**src/rtl/tile_result_writer.sv**
```systemverilog
// Packs 16-bit per-pixel iteration counts into 32-bit word writes through a show-ahead command FIFO.
// Optional macro TILE_WRITER_TIMEOUT_EN: evicts a lone held halfword after 15 idle HOLD cycles.
module tile_result_writer #(
   parameter logic [31:0] BASE_ADDR       = 32'h0000_0000,
   parameter int unsigned FIFO_DEPTH_BITS = 3
) (
   input  logic        clock,
   input  logic        reset,
   input  logic [31:0] in_addr,
   input  logic [15:0] in_data,
   input  logic        in_valid,
   output logic        in_ready,
   input  logic        flush,
   output logic [31:0] mem_address,
   output logic [31:0] mem_writedata,
   output logic [3:0]  mem_byteenable,
   output logic        mem_write,
   input  logic        mem_waitrequest,
   output logic        busy,
   output logic [15:0] writes_done
);

   localparam int unsigned PW    = FIFO_DEPTH_BITS;
   localparam int unsigned CW    = FIFO_DEPTH_BITS + 1;
   localparam int unsigned DEPTH = 2 ** FIFO_DEPTH_BITS;

   typedef struct packed {
      logic [31:0] address;
      logic [31:0] data;
      logic [3:0]  be;
   } wr_cmd_t;

   typedef enum logic {
      EMPTY = 1'b0,
      HOLD  = 1'b1
   } state_t;

   state_t      state, state_next;
   logic [31:0] held_addr;
   logic [15:0] held_data;
   logic        flush_pend;
   logic        timeout_hit;

   wr_cmd_t     fifo_mem [DEPTH];
   logic [PW-1:0] wr_ptr, rd_ptr;
   logic [CW-1:0] count;

   logic        fifo_full, fifo_empty, deq, can_enq;
   logic        match, mismatch, accept, evict_req, hold_load, enq;
   wr_cmd_t     enq_cmd, head;

   function automatic logic [31:0] word_addr(input logic [31:0] p);
      return BASE_ADDR + {p[31:1], 2'b00};
   endfunction

   // FIFO status and handshake terms
   always_comb begin
      fifo_full  = (count == CW'(DEPTH));
      fifo_empty = (count == '0);
      deq        = !fifo_empty && !mem_waitrequest;
      can_enq    = !fifo_full || deq;
      match      = in_valid && (in_addr == held_addr + 32'd1);
      mismatch   = (state == HOLD) && in_valid && !match;
      in_ready   = !fifo_full && !mismatch;
      accept     = in_valid && in_ready;
      evict_req  = (state == HOLD) && !accept &&
                   (mismatch || flush || flush_pend || timeout_hit);
   end

   // Pack FSM next-state and enqueue decision
   always_comb begin
      state_next = state;
      enq        = 1'b0;
      enq_cmd    = '0;
      hold_load  = 1'b0;
      case (state)
         EMPTY: begin
            if (accept) begin
               if (in_addr[0]) begin
                  enq     = 1'b1;
                  enq_cmd = '{address: word_addr(in_addr),
                              data:    {in_data, 16'h0000},
                              be:      4'b1100};
               end else begin
                  hold_load  = 1'b1;
                  state_next = HOLD;
               end
            end
         end
         HOLD: begin
            if (accept) begin
               enq        = 1'b1;
               enq_cmd    = '{address: word_addr(held_addr),
                              data:    {in_data, held_data},
                              be:      4'b1111};
               state_next = EMPTY;
            end else if (evict_req && can_enq) begin
               enq        = 1'b1;
               enq_cmd    = '{address: word_addr(held_addr),
                              data:    {16'h0000, held_data},
                              be:      4'b0011};
               state_next = EMPTY;
            end
         end
         default: state_next = EMPTY;
      endcase
   end

   always_ff @(posedge clock) begin
      if (reset) begin
         state      <= EMPTY;
         held_addr  <= '0;
         held_data  <= '0;
         flush_pend <= 1'b0;
      end else begin
         state      <= state_next;
         // A flush that cannot be serviced for lack of FIFO space is remembered
         flush_pend <= (state == HOLD) && (state_next == HOLD) && (flush || flush_pend);
         if (hold_load) begin
            held_addr <= in_addr;
            held_data <= in_data;
         end
      end
   end

`ifdef TILE_WRITER_TIMEOUT_EN
   logic [3:0] timeout_cnt;

   always_ff @(posedge clock) begin
      if (reset || hold_load) begin
         timeout_cnt <= '0;
      end else if ((state == HOLD) && !accept && (timeout_cnt != 4'd15)) begin
         timeout_cnt <= timeout_cnt + 4'd1;
      end
   end

   assign timeout_hit = (state == HOLD) && (timeout_cnt == 4'd15);
`else
   assign timeout_hit = 1'b0;
`endif

   // Command storage; a push into a full FIFO reuses the slot being popped
   always_ff @(posedge clock) begin
      if (enq) begin
         fifo_mem[wr_ptr] <= enq_cmd;
      end
   end

   always_ff @(posedge clock) begin
      if (reset) begin
         wr_ptr <= '0;
         rd_ptr <= '0;
         count  <= '0;
      end else begin
         if (enq) begin
            wr_ptr <= PW'(wr_ptr + PW'(1));
         end
         if (deq) begin
            rd_ptr <= PW'(rd_ptr + PW'(1));
         end
         case ({enq, deq})
            2'b10:   count <= CW'(count + CW'(1));
            2'b01:   count <= CW'(count - CW'(1));
            default: count <= count;
         endcase
      end
   end

   always_ff @(posedge clock) begin
      if (reset) begin
         writes_done <= '0;
      end else if (deq) begin
         writes_done <= 16'(writes_done + 16'd1);
      end
   end

   assign head           = fifo_mem[rd_ptr];
   assign mem_write      = !fifo_empty;
   assign mem_address    = head.address;
   assign mem_writedata  = head.data;
   assign mem_byteenable = head.be;
   assign busy           = (state == HOLD) || !fifo_empty;

endmodule

```
**config.mk**
```make
export PLATFORM = asap7
export DESIGN_NAME = tile_result_writer
export DESIGN_NICKNAME = d
export VERILOG_FILES = /design/src/rtl/tile_result_writer.sv
export SDC_FILE = /design/constraint.sdc
export NUM_CORES = 1
export LEC_CHECK = 0
export ABC_AREA = 1
export BUFFER_PORTS_ARGS = -buffer_cell BUFx4_ASAP7_75t_R
export CORE_MARGIN = 1
export CORE_UTILIZATION = 50
export CORNER = BC
export DETAILED_ROUTE_END_ITERATION = 10
export PLACE_DENSITY = 0.79
export SKIP_CTS_REPAIR_TIMING = 1
export SLEW_MARGIN = 30
export SYNTH_ARGS = -nofsm -noshare
export SYNTH_HDL_FRONTEND = slang
export SYNTH_SLANG_ARGS = --single-unit
```
**constraint.sdc**
```tcl
# times in ps, capacitances in fF
create_clock -name clock -period 670 [get_ports clock]
set_input_delay 67 -clock clock [delete_from_list [all_inputs] [get_ports clock]]
set_output_delay 67 -clock clock [all_outputs]
set_load 0.5 [all_outputs]
```
Yosys cells after proc, flatten, opt, wreduce, memory -nomap -nowiden
Memories as Yosys holds them, arrays and structs flattened. A register that Yosys moved wholly into a read port is not among the register bits.
Index checks and enable logic that the tools add are counted.
W data, S select, Z words.
{"block": "op_classes", "n_addsub": 6, "n_eq_ne": 4, "mux": 21, "bitwise_logic": 1, "n_reduce_logical": 24}
{"operator": "$mux W68", "count": 4}
{"operator": "$pmux W68 S2", "count": 1}
{"operator": "$add A32 B1 Y32 const B", "count": 1}
{"operator": "$eq A32 B32 Y1", "count": 1}
{"operator": "$add A16 B1 Y16 const B", "count": 1}
{"operator": "$logic_and A1 B1 Y1", "count": 11}
{"operator": "$mux W1", "count": 11}
{"operator": "$pmux W4 S2", "count": 1}
{"operator": "$add A3 B1 Y3 const B", "count": 2}
{"operator": "$logic_not A1 Y1", "count": 6}
{"operator": "$mux W3", "count": 2}
{"operator": "$logic_or A1 B1 Y1", "count": 5}
{"operator": "$add A4 B1 Y4 const B", "count": 1}
{"operator": "$eq A4 B4 Y1 const B", "count": 1}
{"operator": "$logic_not A4 Y1", "count": 1}
{"operator": "$pmux W1 S2", "count": 2}
{"operator": "$sub A4 B1 Y4 const B", "count": 1}
{"operator": "$eq A2 B1 Y1 const B", "count": 1}
{"operator": "$eq A2 B2 Y1 const B", "count": 1}
{"operator": "$reduce_bool A2 Y1", "count": 1}
{"operator": "$not A1 Y1", "count": 1}
{"block": "totals", "register_bits": 76, "ram_bits": 544, "input_bits": 53, "mem_count": 1}
{"memory": "fifo_mem", "words": 8, "word_bits": 68, "read_ports": 1, "rd_clocked_by_memory_dff": 1, "wr": 1, "line_no": "44", "text": "wr_cmd_t fifo_mem [DEPTH];"}

Logic depth before layout (Yosys ltp)
Gate-level depths: netlist (run 1).
{"block": "depth", "word_depth": 17, "depth_mapped": 20}

Least setup slack after synthesis (run 1)
Ideal clock, no wire load.
{"block": "synth_path", "kind": "flip-flop to flip-flop", "from": "register held_addr[1]", "to": "register count[2]", "arrival_time_ps": 380.0, "t_required_ps": 654.6, "path_slack_ps": 274.5, "stages_incl_launch_ff": 19, "path_buffers": 0, "path_cell_list": "DFFHQNx1 > NOR2x2 > NAND2x2 > NOR2x2 > NAND2x1 > NOR3x1 > XOR2x2 > NOR2x1 > NAND3x1 > NOR2x1 > AOI21x1 > OAI21x1 > NAND3x1 > NOR2x1 > FAx1 > XOR2x2 > OA21x2 > OAI21x1 > NOR2x1"}
{"block": "synth_between", "elab_chain_cells": 17}
{"element": "start, declared", "line_no": "39", "text": "logic [31:0] held_addr;"}
{"element": "start signal, assigned", "line_no": "120", "text": "held_addr <= in_addr;"}
{"element": "$add A32 B1 Y32 (*)", "line_no": "62", "text": "match = in_valid && (in_addr == held_addr + 32'd1);"}
{"element": "$eq A32 B32 Y1 (*)", "line_no": "62"}
{"element": "$logic_and A1 B1 Y1 (*)", "line_no": "62"}
{"element": "$logic_not A1 Y1 (*)", "line_no": "63", "text": "mismatch = (state == HOLD) && in_valid && !match;"}
{"element": "$logic_and A1 B1 Y1 (*)", "line_no": "63"}
{"element": "$logic_not A1 Y1", "line_no": "64", "text": "in_ready = !fifo_full && !mismatch;"}
{"element": "$logic_and A1 B1 Y1", "line_no": "64"}
{"element": "$logic_and A1 B1 Y1", "line_no": "65", "text": "accept = in_valid && in_ready;"}
{"element": "$logic_not A1 Y1", "line_no": "66", "text": "evict_req = (state == HOLD) && !accept &&"}
{"element": "$logic_and A1 B1 Y1 (2 in series)", "line_no": "66"}
{"element": "$logic_and A1 B1 Y1", "line_no": "97", "text": "end else if (evict_req && can_enq) begin"}
{"element": "$mux W1", "line_no": "97"}
{"element": "$mux W1", "line_no": "91", "text": "if (accept) begin"}
{"element": "$pmux W1 S2 (*)", "line_no": "76", "text": "case (state)"}
{"element": "$eq A2 B1 Y1 / $eq A2 B2 Y1 (equally long branches)", "line_no": "161", "text": "case ({enq, deq})"}
{"element": "$pmux W4 S2 / $reduce_bool A2 Y1 (equally long branches)"}
{"element": "end signal, assigned", "line_no": "162", "text": "2'b10: count <= CW'(count + CW'(1));"}
{"element": "end signal, assigned", "line_no": "163", "text": "2'b01: count <= CW'(count - CW'(1));"}
{"element": "end signal, assigned", "line_no": "164", "text": "default: count <= count;"}
{"element": "end, declared", "line_no": "46", "text": "logic [CW-1:0] count;"}
Mark *: on every way between the ends. The rest lies on a longest branch, timed or not.
A chain may end at the register's enable or synchronous reset.

==> results.py, run 1 <==
metrics = {
    "cells_and_area": {
        "nNetsFinal": 3246,
        "drive_gt1_share_pct": 30.4,
        "multi_input_area_um2": 218,
        "fin_area_um2": 436,
        "fin_util_pct": 52.8,
        "seq_area_um2": 172,
        "fillers": 4118,
        "diodes": 0,
        "area.growth.synth_to_final_pct": 4.33,
    },
    "global_routing": {
        "grt_pass1_vias": 24896,
        "grt_pass1_wl_mm": 13.2,
        "grt_max_degree": 120,
        "track_usage_pct": 10.4,
        "overflow": 0,
    },
    "clock_network": {
        "cts-root-buf": "BUFx8",
        "clk_pin_slew_worst_paths_ps": 26,
        "cts-htree-levels": 1,
        "cts_buffers": 30,
        "cts_buffer_depth": 3,
        "insertion_delay_ps": 83,
        "cts_num_sinks": 591,
        "cts_tree": "built",
    },
    "sta": {
        "worst_slack_ps": 138,
        "relSlewSlack_pct": -23.4,
        "tns_ps": 0,
        "fin_crit_sh_pct": 79.4,
        "fin_crit_ps": 532,
        "setup_viol": 0,
        "fin_skew_ps": 13.2,
        "finalHoldViolCount": 0,
        "tightest_slew_ps": 395,
        "drv_slew": 93,
        "rsz0062_at_grt": "false",
        "fmax_mhz": 1880,
    },
    "floorplanning": {
        "dieArea_um2": 955,
        "die_w_um": 30.9,
        "start_util_pct": 50.6,
        "io_pins": 140,
        "die_height_um": 30.9,
        "rows": 106,
        "core_area_um2": 825,
    },
    "yosys": {
        "synth_warnings": 1,
        "yosys_most_used_dff": "DFFHQNx1",
        "synth_xor_area_share_pct": 2.38,
        "syn_area_per_cell_um2": 0.129,
        "ys_top_cells_by_area": "DFFHQNx1 41%, OA21x2 14%, NAND2x1 14%",
        "ys_seq_area_share_pct": 41.2,
        "synth-adder-area-share_pct": 0.0489,
        "ys_types": 34,
        "yosysTopAreaCellShare_pct": 41.2,
        "yosys.cell_count.top_type": "NAND2x1",
        "synth_seq_cells": 591,
        "netlist_instances": 3227,
        "synth_comb_area_leader": "compound AO/OA/AOI/OAI gates",
        "netlist_area_um2": 418,
        "synth.top_cells.by_count": "666 x NAND2x1, 652 x AO21x1, 591 x DFFHQNx1",
        "async_flop_share_pct": 0,
        "synth_compound_area_share_pct": 30.3,
        "yosysTopAreaCell": "DFFHQNx1",
        "synthSimpleGateAreaFrac_pct": 19.2,
    },
    "job": {
        "drv_cap": 0,
    },
    "setup_path": {
        "r2r_slack_ps": 142,
        "arrival_ps": 465,
        "rr_startpoint": "held_addr[1]",
        "reg2reg_to": "fifo_mem[6][19]",
        "worst-path-stages": 6,
        "worst-path-buf-inv": 2,
        "cp_top_family": "flip-flops",
        "cp_common_cell": "AO21x1",
        "cp_max_fo": 119,
        "critical_path.slowest_cell": "DFFHQNx3",
        "end_kind": "primary output",
        "reg2reg_depth": 16,
        "cp_slowest_stage_delay_ps": 93,
        "worstPathRequired_ps": 603,
        "worstPathCellList": "BUFx6f, AO21x1, AO21x1, AO21x1, NAND2x1, BUFx4",
        "critPathKind": "register to primary output",
        "cp-start-kind": "register",
    },
    "placed_design": {
        "dp_slack_ps": 169,
        "place_area_um2": 422,
        "place_hpwl_mm": 5.26,
        "place_congestion": 0.567,
        "io_buffers": 137,
    },
    "status": {
        "status": "finished, violations left",
        "failed_checks": "slew limit",
    },
    "detailed_routing": {
        "drc_errors": 0,
        "vias_per_cell": 7.94,
        "drtPass1Iterations": 4,
        "vias": 27659,
        "wl_per_cell_um": 2.43,
        "drt_wl_total_mm": 8.46,
        "ant_nets": 0,
        "drt_iter0_drc": 502,
    },
    "hold_path": {
        "holdPathEnd": "held_addr[15]",
        "holdPathStages": 2,
        "worstHoldPathType": "primary input to register",
        "hp-start": "in_addr[15]",
    },
    "power_and_ir_drop": {
        "p_leak_nw": 291,
        "powerDensity_nw_per_um2": 11600,
        "total_power_w": 0.00507,
        "max-vdd-ir-drop_v": 0.00426,
    },
}
sequential cells by signal (all words and copies together), names as in the netlist, named ones only:
signal	flops
fifo_mem	512
state	1
flush_pend	1
writes_done	16
wr_ptr	3
count	4
held_addr	32
held_data	16
rd_ptr	3
worst reg2reg max path, stage delays in order (launching register included):
cell and delay, ps:
DFFHQNx1 54, NOR2x2 22, NAND2x2 25, NOR2x2 23
NAND2x1 24, NOR3x1 24, XOR2x2 31, NOR2x1 12
NAND3x1 17, NOR2x1 14, NAND2x1 17, NOR3x2 17
NOR3x2 21, NOR2x2 25, NAND2x2 66, BUFx6f 45
OA21x2 73
cell type report:
cell class	instances	area share [%]
clock buffers	45	2.74
clock inverters	11	0.284
inverters	131	1.41
multi-input cells	2261	49.9
flip-flops and latches	591	39.5
well taps	266	1.78
tie cells	2	0.0201
repair buffers	175	4.32
placed cells by master, fill, tap and decap left out, types with 3 or more instances in the layout:
cell      synthesis  layout
NAND2x1         666     659
AO21x1          652     652
DFFHQNx1        591     588
OA21x2          583     583
BUFx4             0     137
NOR2x1          114     114
INVx1           110     105
XOR2x2           36      36
AND2x2           32      32
AOI22x1          30      30
BUFx16f           0      30
XNOR2x2          25      25
INVx2            21      24
AND3x1           22      22
OAI21x1          20      20
BUFx6f           40      18
BUFx3            44      18
OA211x2          17      17
NAND3x1          16      16
NAND2x2           5      12
AOI21x1          11      11
INVx3             0       9
NOR2x2            7       7
NOR3x1            7       7
AND5x1            5       5
BUFx4f           22       5
OR2x2             4       4
BUFx2           135       4
BUFx8             0       3
BUFx12            0       3
through the flow:
| step | std cells | hold slack (ps) |
|---|---|---|
| floorplan | 3228 | 39.8 |
| global placement | 3424 | 40.9 |
| detailed placement | 3424 | 42.2 |
| CTS | 3480 | 0.129 |
| global route | 3482 | 1.58 |
| finish | 3482 | 4.12 |
logic make-up (layout without fill, tap and decap cells):
group,count (synthesis),count (layout)
AOI/OAI and AO/OA,1314,1314
and+or+nand+nor,884,884
DFF,591,591
buffers and inverters,374,362
xor gates and xnor gates,62,62
adders and majority gates,1,1
other,1,2
worst max-delay path by stage:
stage                       startpoint                 to  slack (ps)
final                         register  mem_writedata[25]         138
after global routing      held_addr[1]    fifo_mem[6][23]         135
after CTS                     register  mem_byteenable[3]         120
after detailed placement  held_addr[1]    fifo_mem[0][44]         169
after global placement    held_addr[1]    fifo_mem[3][40]         175
after floorplan           held_addr[1]           count[2]         275
power breakdown:
part / switching [W] / internal [W]
sequential: 0.000250 / 0.00188
combinational: 0.000801 / 0.00114
clock: 0.000482 / 0.000514
total: 0.00153 / 0.00354
routing by layer:
layer,GRT usage [%],wire (µm),share of wire [%],vias to the layer above
M4,1.94,877,10,108
M6,0,0,0,0
M5,1.01,114,1.3,2
M1,-,-,-,10681
M3,20.7,4000,47,1528
M2,26.8,3470,41,15340
M7,0,0,0,-
No activity file was read; power rests on OpenSTA's default activity.
==> run 2: changes to the inputs <==
ABC_AREA = 0   (was 1)
PLACE_DENSITY = 0.82   (was 0.79)
clock period = 430 ps   (was 670 ps; I/O delays follow)
==> results.py, run 2 <==
metrics = {
    "setup_path": {
        "critPathKind": "register to register",
        "arrival_ps": 495,
        "cp_slowest_stage_delay_ps": 43,
        "startpoint": "held_addr[1]",
        "cp_max_fo": 37,
        "cp-start-kind": "register",
        "end_kind": "register",
        "critical_path.slowest_cell": "DFFHQNx1",
        "worstPathCellList": "BUFx3, OR5x1, BUFx3, XNOR2x2, XNOR2x2, AO221x1, OR4x1, OR5x1, NAND2x1, BUFx6f, AO211x2, BUFx24, OA21x2",
        "r2r_slack_ps": 3,
        "rr_startpoint": "held_addr[1]",
        "worstPathRequired_ps": 498,
    },
    "placed_design": {
        "io_buffers": 137,
        "dp_slack_ps": 9.55,
        "place_hpwl_mm": 5.56,
        "place_area_um2": 435,
        "place_congestion": 0.566,
    },
    "floorplanning": {
        "core_area_um2": 838,
        "dieArea_um2": 965,
        "io_pins": 140,
        "start_util_pct": 50.4,
        "rows": 107,
        "die_height_um": 31.1,
        "die_w_um": 31.1,
    },
    "sta": {
        "fin_crit_ps": 427,
        "fmax_mhz": 2340,
        "worst_slack_ps": 3.37,
        "tns_ps": 0,
        "relSlewSlack_pct": 34.0,
        "holdWs_ps": 1.09,
        "setup_viol": 0,
        "drv_slew": 0,
        "fin_skew_ps": 11.1,
        "fin_crit_sh_pct": 99.2,
        "finalHoldViolCount": 0,
        "tightest_slew_ps": 211,
    },
    "clock_network": {
        "cts_buffer_depth": 3,
        "cts_num_sinks": 591,
        "clk_pin_slew_worst_paths_ps": 15,
        "cts-htree-levels": 1,
        "insertion_delay_ps": 81,
        "cts_buffers": 29,
        "cts-root-buf": "BUFx8",
        "cts_tree": "built",
    },
    "global_routing": {
        "overflow": 0,
        "grt_pass1_wl_mm": 13.2,
        "grt_max_degree": 178,
        "track_usage_pct": 10.4,
        "grt_pass1_vias": 24913,
    },
    "detailed_routing": {
        "vias_per_cell": 7.73,
        "wl_per_cell_um": 2.32,
        "drtPass1Iterations": 6,
        "ant_nets": 0,
        "drc_errors": 0,
        "vias": 28552,
        "drt_wl_total_mm": 8.59,
        "drt_iter0_drc": 616,
    },
    "yosys": {
        "yosys_most_used_dff": "DFFHQNx1",
        "synth.top_cells.by_count": "591 x DFFHQNx1, 528 x NAND2x1, 345 x OA21x2",
        "async_flop_share_pct": 0,
        "ys_seq_area_share_pct": 40.8,
        "netlist_area_um2": 422,
        "yosysTopAreaCell": "DFFHQNx1",
        "ys_top_cells_by_area": "DFFHQNx1 41%, NAND2x1 11%, OA21x2 8.3%",
        "yosys.cell_count.top_type": "DFFHQNx1",
        "yosysTopAreaCellShare_pct": 40.8,
        "synth_warnings": 1,
        "synth_seq_cells": 591,
        "netlist_instances": 3313,
        "syn_area_per_cell_um2": 0.127,
        "ys_types": 38,
    },
    "job": {
        "drv_cap": 0,
    },
    "cells_and_area": {
        "largest_reg_flops": 512,
        "top_register": "fifo_mem",
        "diodes": 0,
        "drive_gt1_share_pct": 37.0,
        "area.growth.synth_to_final_pct": 7.40,
        "nNetsFinal": 3458,
        "reg_top3": "fifo_mem (512), held_addr (32)",
        "fin_area_um2": 454,
        "final_common_cell": "DFFHQNx1",
        "final_cell_mix": "584 x DFFHQNx1, 527 x NAND2x1, 345 x OA21x2",
    },
    "hold_path": {
        "hp-start": "in_addr[18]",
        "worstHoldPathType": "primary input to register",
    },
    "status": {
        "status": "finished clean",
    },
    "power_and_ir_drop": {
        "powerDensity_nw_per_um2": 16600,
        "max-vdd-ir-drop_v": 0.00612,
        "p_leak_nw": 324,
    },
}
-- run 2: cell types whose count changed in the layout (fill, tap and decap cells not counted), moves of 68 or more --
cell     delta
AND2x2    +100
OA21x2    -238
AO21x1    -376
NAND2x1   -132
OR3x1      +91
INVx1     +186
OA211x2   +227
BUFx2      +68
-- run 2: logic make-up after synthesis --
family	share of synthesized area [%]
compound gates	26.0
xor+xnor	2.10
fa+ha+maj	0.0483
buf+inv	8.29
flops	40.8
other cells	0.0104
simple gates	22.8
-- run 2: worst max-delay path: cells and delay by family (launching register included) --
family | cells | cell delay, ps
and+or+nand+nor | 4 | 124
buffers and inverters | 4 | 85
AOI/OAI and AO/OA | 3 | 84
xor gates and xnor gates | 2 | 44
DFF | 1 | 43
-- run 2: final cells by class --
cell class | count | area [µm²]
inverters | 294 | 12.9
well taps | 268 | 7.81
flip-flops and latches | 591 | 172
clock buffers | 43 | 11.2
repair buffers | 316 | 32.6
multi-input cells | 2170 | 215
fillers | 4154 | 384
clock inverters | 11 | 1.21
tie cells | 2 | 0.0875
-- run 2: worst paths after layout --
kind / depth (start not counted) / to
max: 13 / fifo_mem[7][53]
min: 3 / held_addr[18]
max reg2reg: 13 / fifo_mem[7][53]
min reg2reg: 1 / fifo_mem[6][35]
-- run 2: where the power goes --
part	internal, W	switching, W	leakage [nW]	total [W]
logic	0.00181	0.00119	226	0.00300
clock network	0.000750	0.000737	11.8	0.00149
registers	0.00273	0.000310	86.1	0.00304
-- run 2: through the flow --
stage          utilization [%]  std cells  power [W]
2_1_floorplan                -       3314    0.00543
3_5_place_dp              51.9       3561    0.00608
6_report                  54.1       3695    0.00753
3_3_place_gp              51.9       3561    0.00606
4_1_cts                   53.4       3615    0.00751
5_1_grt                   54.1       3695    0.00774
-- run 2: layer usage --
| metal | vias to the layer above | wire length [µm] | track usage, % | part of all wire, % |
|---|---|---|---|---|
| M2 | 15718 | 3350 | 26.3 | 39 |
| M3 | 1540 | 4130 | 20.9 | 48 |
| M7 | - | 0 | 0 | 0 |
| M6 | 0 | 0 | 0 | 0 |
| M1 | 11147 | - | - | - |
| M4 | 147 | 975 | 2.03 | 11 |
| M5 | 0 | 132 | 1.24 | 1.5 |
==> run 3: changes to the inputs <==
--- a/config.mk
+++ b/config.mk
@@ -12,4 +12,5 @@
 export CORNER = BC
 export DETAILED_ROUTE_END_ITERATION = 10
+export MAX_ROUTING_LAYER = M5
 export PLACE_DENSITY = 0.82
 export SKIP_CTS_REPAIR_TIMING = 1
==> constraint.sdc (replaced) <==
# times in ps, capacitances in fF
create_clock -name clock -period 430 [get_ports clock]
set_input_delay 43 -clock clock [delete_from_list [all_inputs] [get_ports clock]]
set_output_delay 43 -clock clock [all_outputs]
set_load 2 [all_outputs]
==> results.py, run 3 (same netlist as run 2, synthesis figures left out) <==
metrics = {
    "status": {
        "status": "finished clean",
    },
    "setup_path": {
        "end_kind": "register",
        "rr_startpoint": "held_addr[9]",
        "reg2reg_to": "fifo_mem[4][44]",
        "cp_slowest_stage_delay_ps": 47,
        "startpoint": "held_addr[9]",
        "worstPathCellList": "OR4x1, OR3x2, OR4x1, AO221x1, OR5x1, OR4x2, AND2x4, AO21x2, BUFx24, NAND2x1, OA21x2",
        "arrival_ps": 491,
        "cp_common_cell": "OR4x1",
        "cp_max_fo": 40,
        "reg2reg_depth": 11,
        "critical_path.slowest_cell": "DFFHQNx1",
        "r2r_slack_ps": 7,
        "worstPathRequired_ps": 498,
        "cp-start-kind": "register",
        "critical_path.endpoint": "fifo_mem[4][44]",
        "critPathKind": "register to register",
    },
    "clock_network": {
        "cts_num_sinks": 591,
        "cts-htree-levels": 1,
        "cts-root-buf": "BUFx8",
        "clk_pin_slew_worst_paths_ps": 17,
        "cts_buffers": 29,
        "cts_buffer_depth": 3,
        "cts_tree": "built",
        "insertion_delay_ps": 80,
    },
    "hold_path": {
        "worstHoldPathType": "primary input to register",
    },
    "global_routing": {
        "grt_max_degree": 146,
        "grt_pass1_vias": 24993,
        "track_usage_pct": 13.5,
        "overflow": 0,
        "grt_pass1_wl_mm": 13.1,
    },
    "detailed_routing": {
        "drt_iter0_drc": 767,
        "drc_errors": 0,
        "drt_wl_total_mm": 8.59,
        "wl_per_cell_um": 2.33,
        "wl_m2_mm": 3.48,
        "drtPass1Iterations": 4,
        "wl_m4_um": 893,
        "ant_nets": 0,
        "vias": 28453,
        "wl_m3_mm": 4.09,
        "vias_per_cell": 7.72,
    },
    "cells_and_area": {
        "top_register": "fifo_mem",
        "layout.cells.non_filler": 3685,
        "final_common_cell": "DFFHQNx1",
        "fin_util_pct": 54.2,
        "nNetsFinal": 3451,
        "diodes": 0,
        "final_cell_mix": "585 x DFFHQNx1, 528 x NAND2x1, 345 x OA21x2",
        "area.growth.synth_to_final_pct": 7.62,
        "reg_top3": "fifo_mem (512), held_addr (32)",
        "drive_gt1_share_pct": 36.7,
        "largest_reg_flops": 512,
    },
    "sta": {
        "worst_slack_ps": 7.42,
        "fin_skew_ps": 9.90,
        "tightest_slew_ps": 183,
        "fmax_mhz": 2370,
        "relSlewSlack_pct": 42.9,
        "finalHoldViolCount": 0,
        "setup_viol": 0,
        "rsz0062_at_grt": "false",
        "fin_crit_ps": 423,
        "drv_slew": 0,
        "fin_crit_sh_pct": 98.3,
    },
    "floorplanning": {
        "die_height_um": 31.1,
        "start_util_pct": 50.4,
        "dieArea_um2": 965,
        "rows": 107,
        "core_area_um2": 838,
        "io_pins": 140,
        "die_w_um": 31.1,
    },
    "job": {
        "drv_cap": 0,
    },
    "placed_design": {
        "io_buffers": 137,
        "dp_slack_ps": 12.6,
        "place_hpwl_mm": 5.57,
        "place_congestion": 0.616,
        "dp_cells": 3547,
    },
    "power_and_ir_drop": {
        "powerDensity_nw_per_um2": 17000,
        "max-vdd-ir-drop_v": 0.00743,
        "p_leak_nw": 325,
        "total_power_w": 0.00774,
    },
}
run 3: cell types whose count changed in the layout (fill, tap and decap cells not counted), sizes merged:
cell / change
OR4: -1
INV: -6
BUF: -3
run 3: power breakdown:
group          internal, W  switching [W]  leakage [nW]
sequential         0.00273       0.000304          86.0
combinational      0.00181        0.00131           226
clock             0.000842       0.000739          13.1
run 3: per-layer routing:
layer  part of all wire, %  GRT usage, %
M7                       0             -
M6                       0             -
M5                     1.5          1.25
M4                      10          1.80
M3                      48          20.7
M2                      40          26.5
run 3: critical path: cells and delay by family, from the launching register on:
kind                   cells  cell delay, ps
AND/OR/NAND/NOR            7             238
AO/OA/AOI/OAI              3              68
flip-flops                 1              47
buffers and inverters      1              23
run 3: worst min-delay path by stage:
stage	endpoint	slack [ps]	from	depth (start not counted)
4_1_cts	state	-28	reset	2
6_report	held_addr[15]	4	in_addr[15]	3
3_5_place_dp	fifo_mem[6][21]	36	fifo_mem[6][21]	1
2_1_floorplan	fifo_mem[6][22]	35	fifo_mem[6][22]	1
5_1_grt	held_addr[14]	-0.6	in_addr[14]	3
3_3_place_gp	fifo_mem[6][34]	36	fifo_mem[6][34]	1
run 3: final cells by class:
cell class	count	area, µm²
clock inverters	5	0.846
fillers	4095	383
flip-flops and latches	591	172
inverters	294	12.9
well taps	268	7.81
repair buffers	310	32.7
clock buffers	46	12.6
multi-input cells	2169	215
tie cells	2	0.0875
run 3: metrics by stage:
step | area, µm² | hold WS, ps | TNS [ps]
2_1_floorplan | 423 | 35.2 | -1.42
3_3_place_gp | 434 | 35.9 | 0
3_5_place_dp | 434 | 36.2 | 0
4_1_cts | 447 | -27.7 | 0
5_1_grt | 454 | -0.551 | 0
6_report | 454 | 3.93 | 0
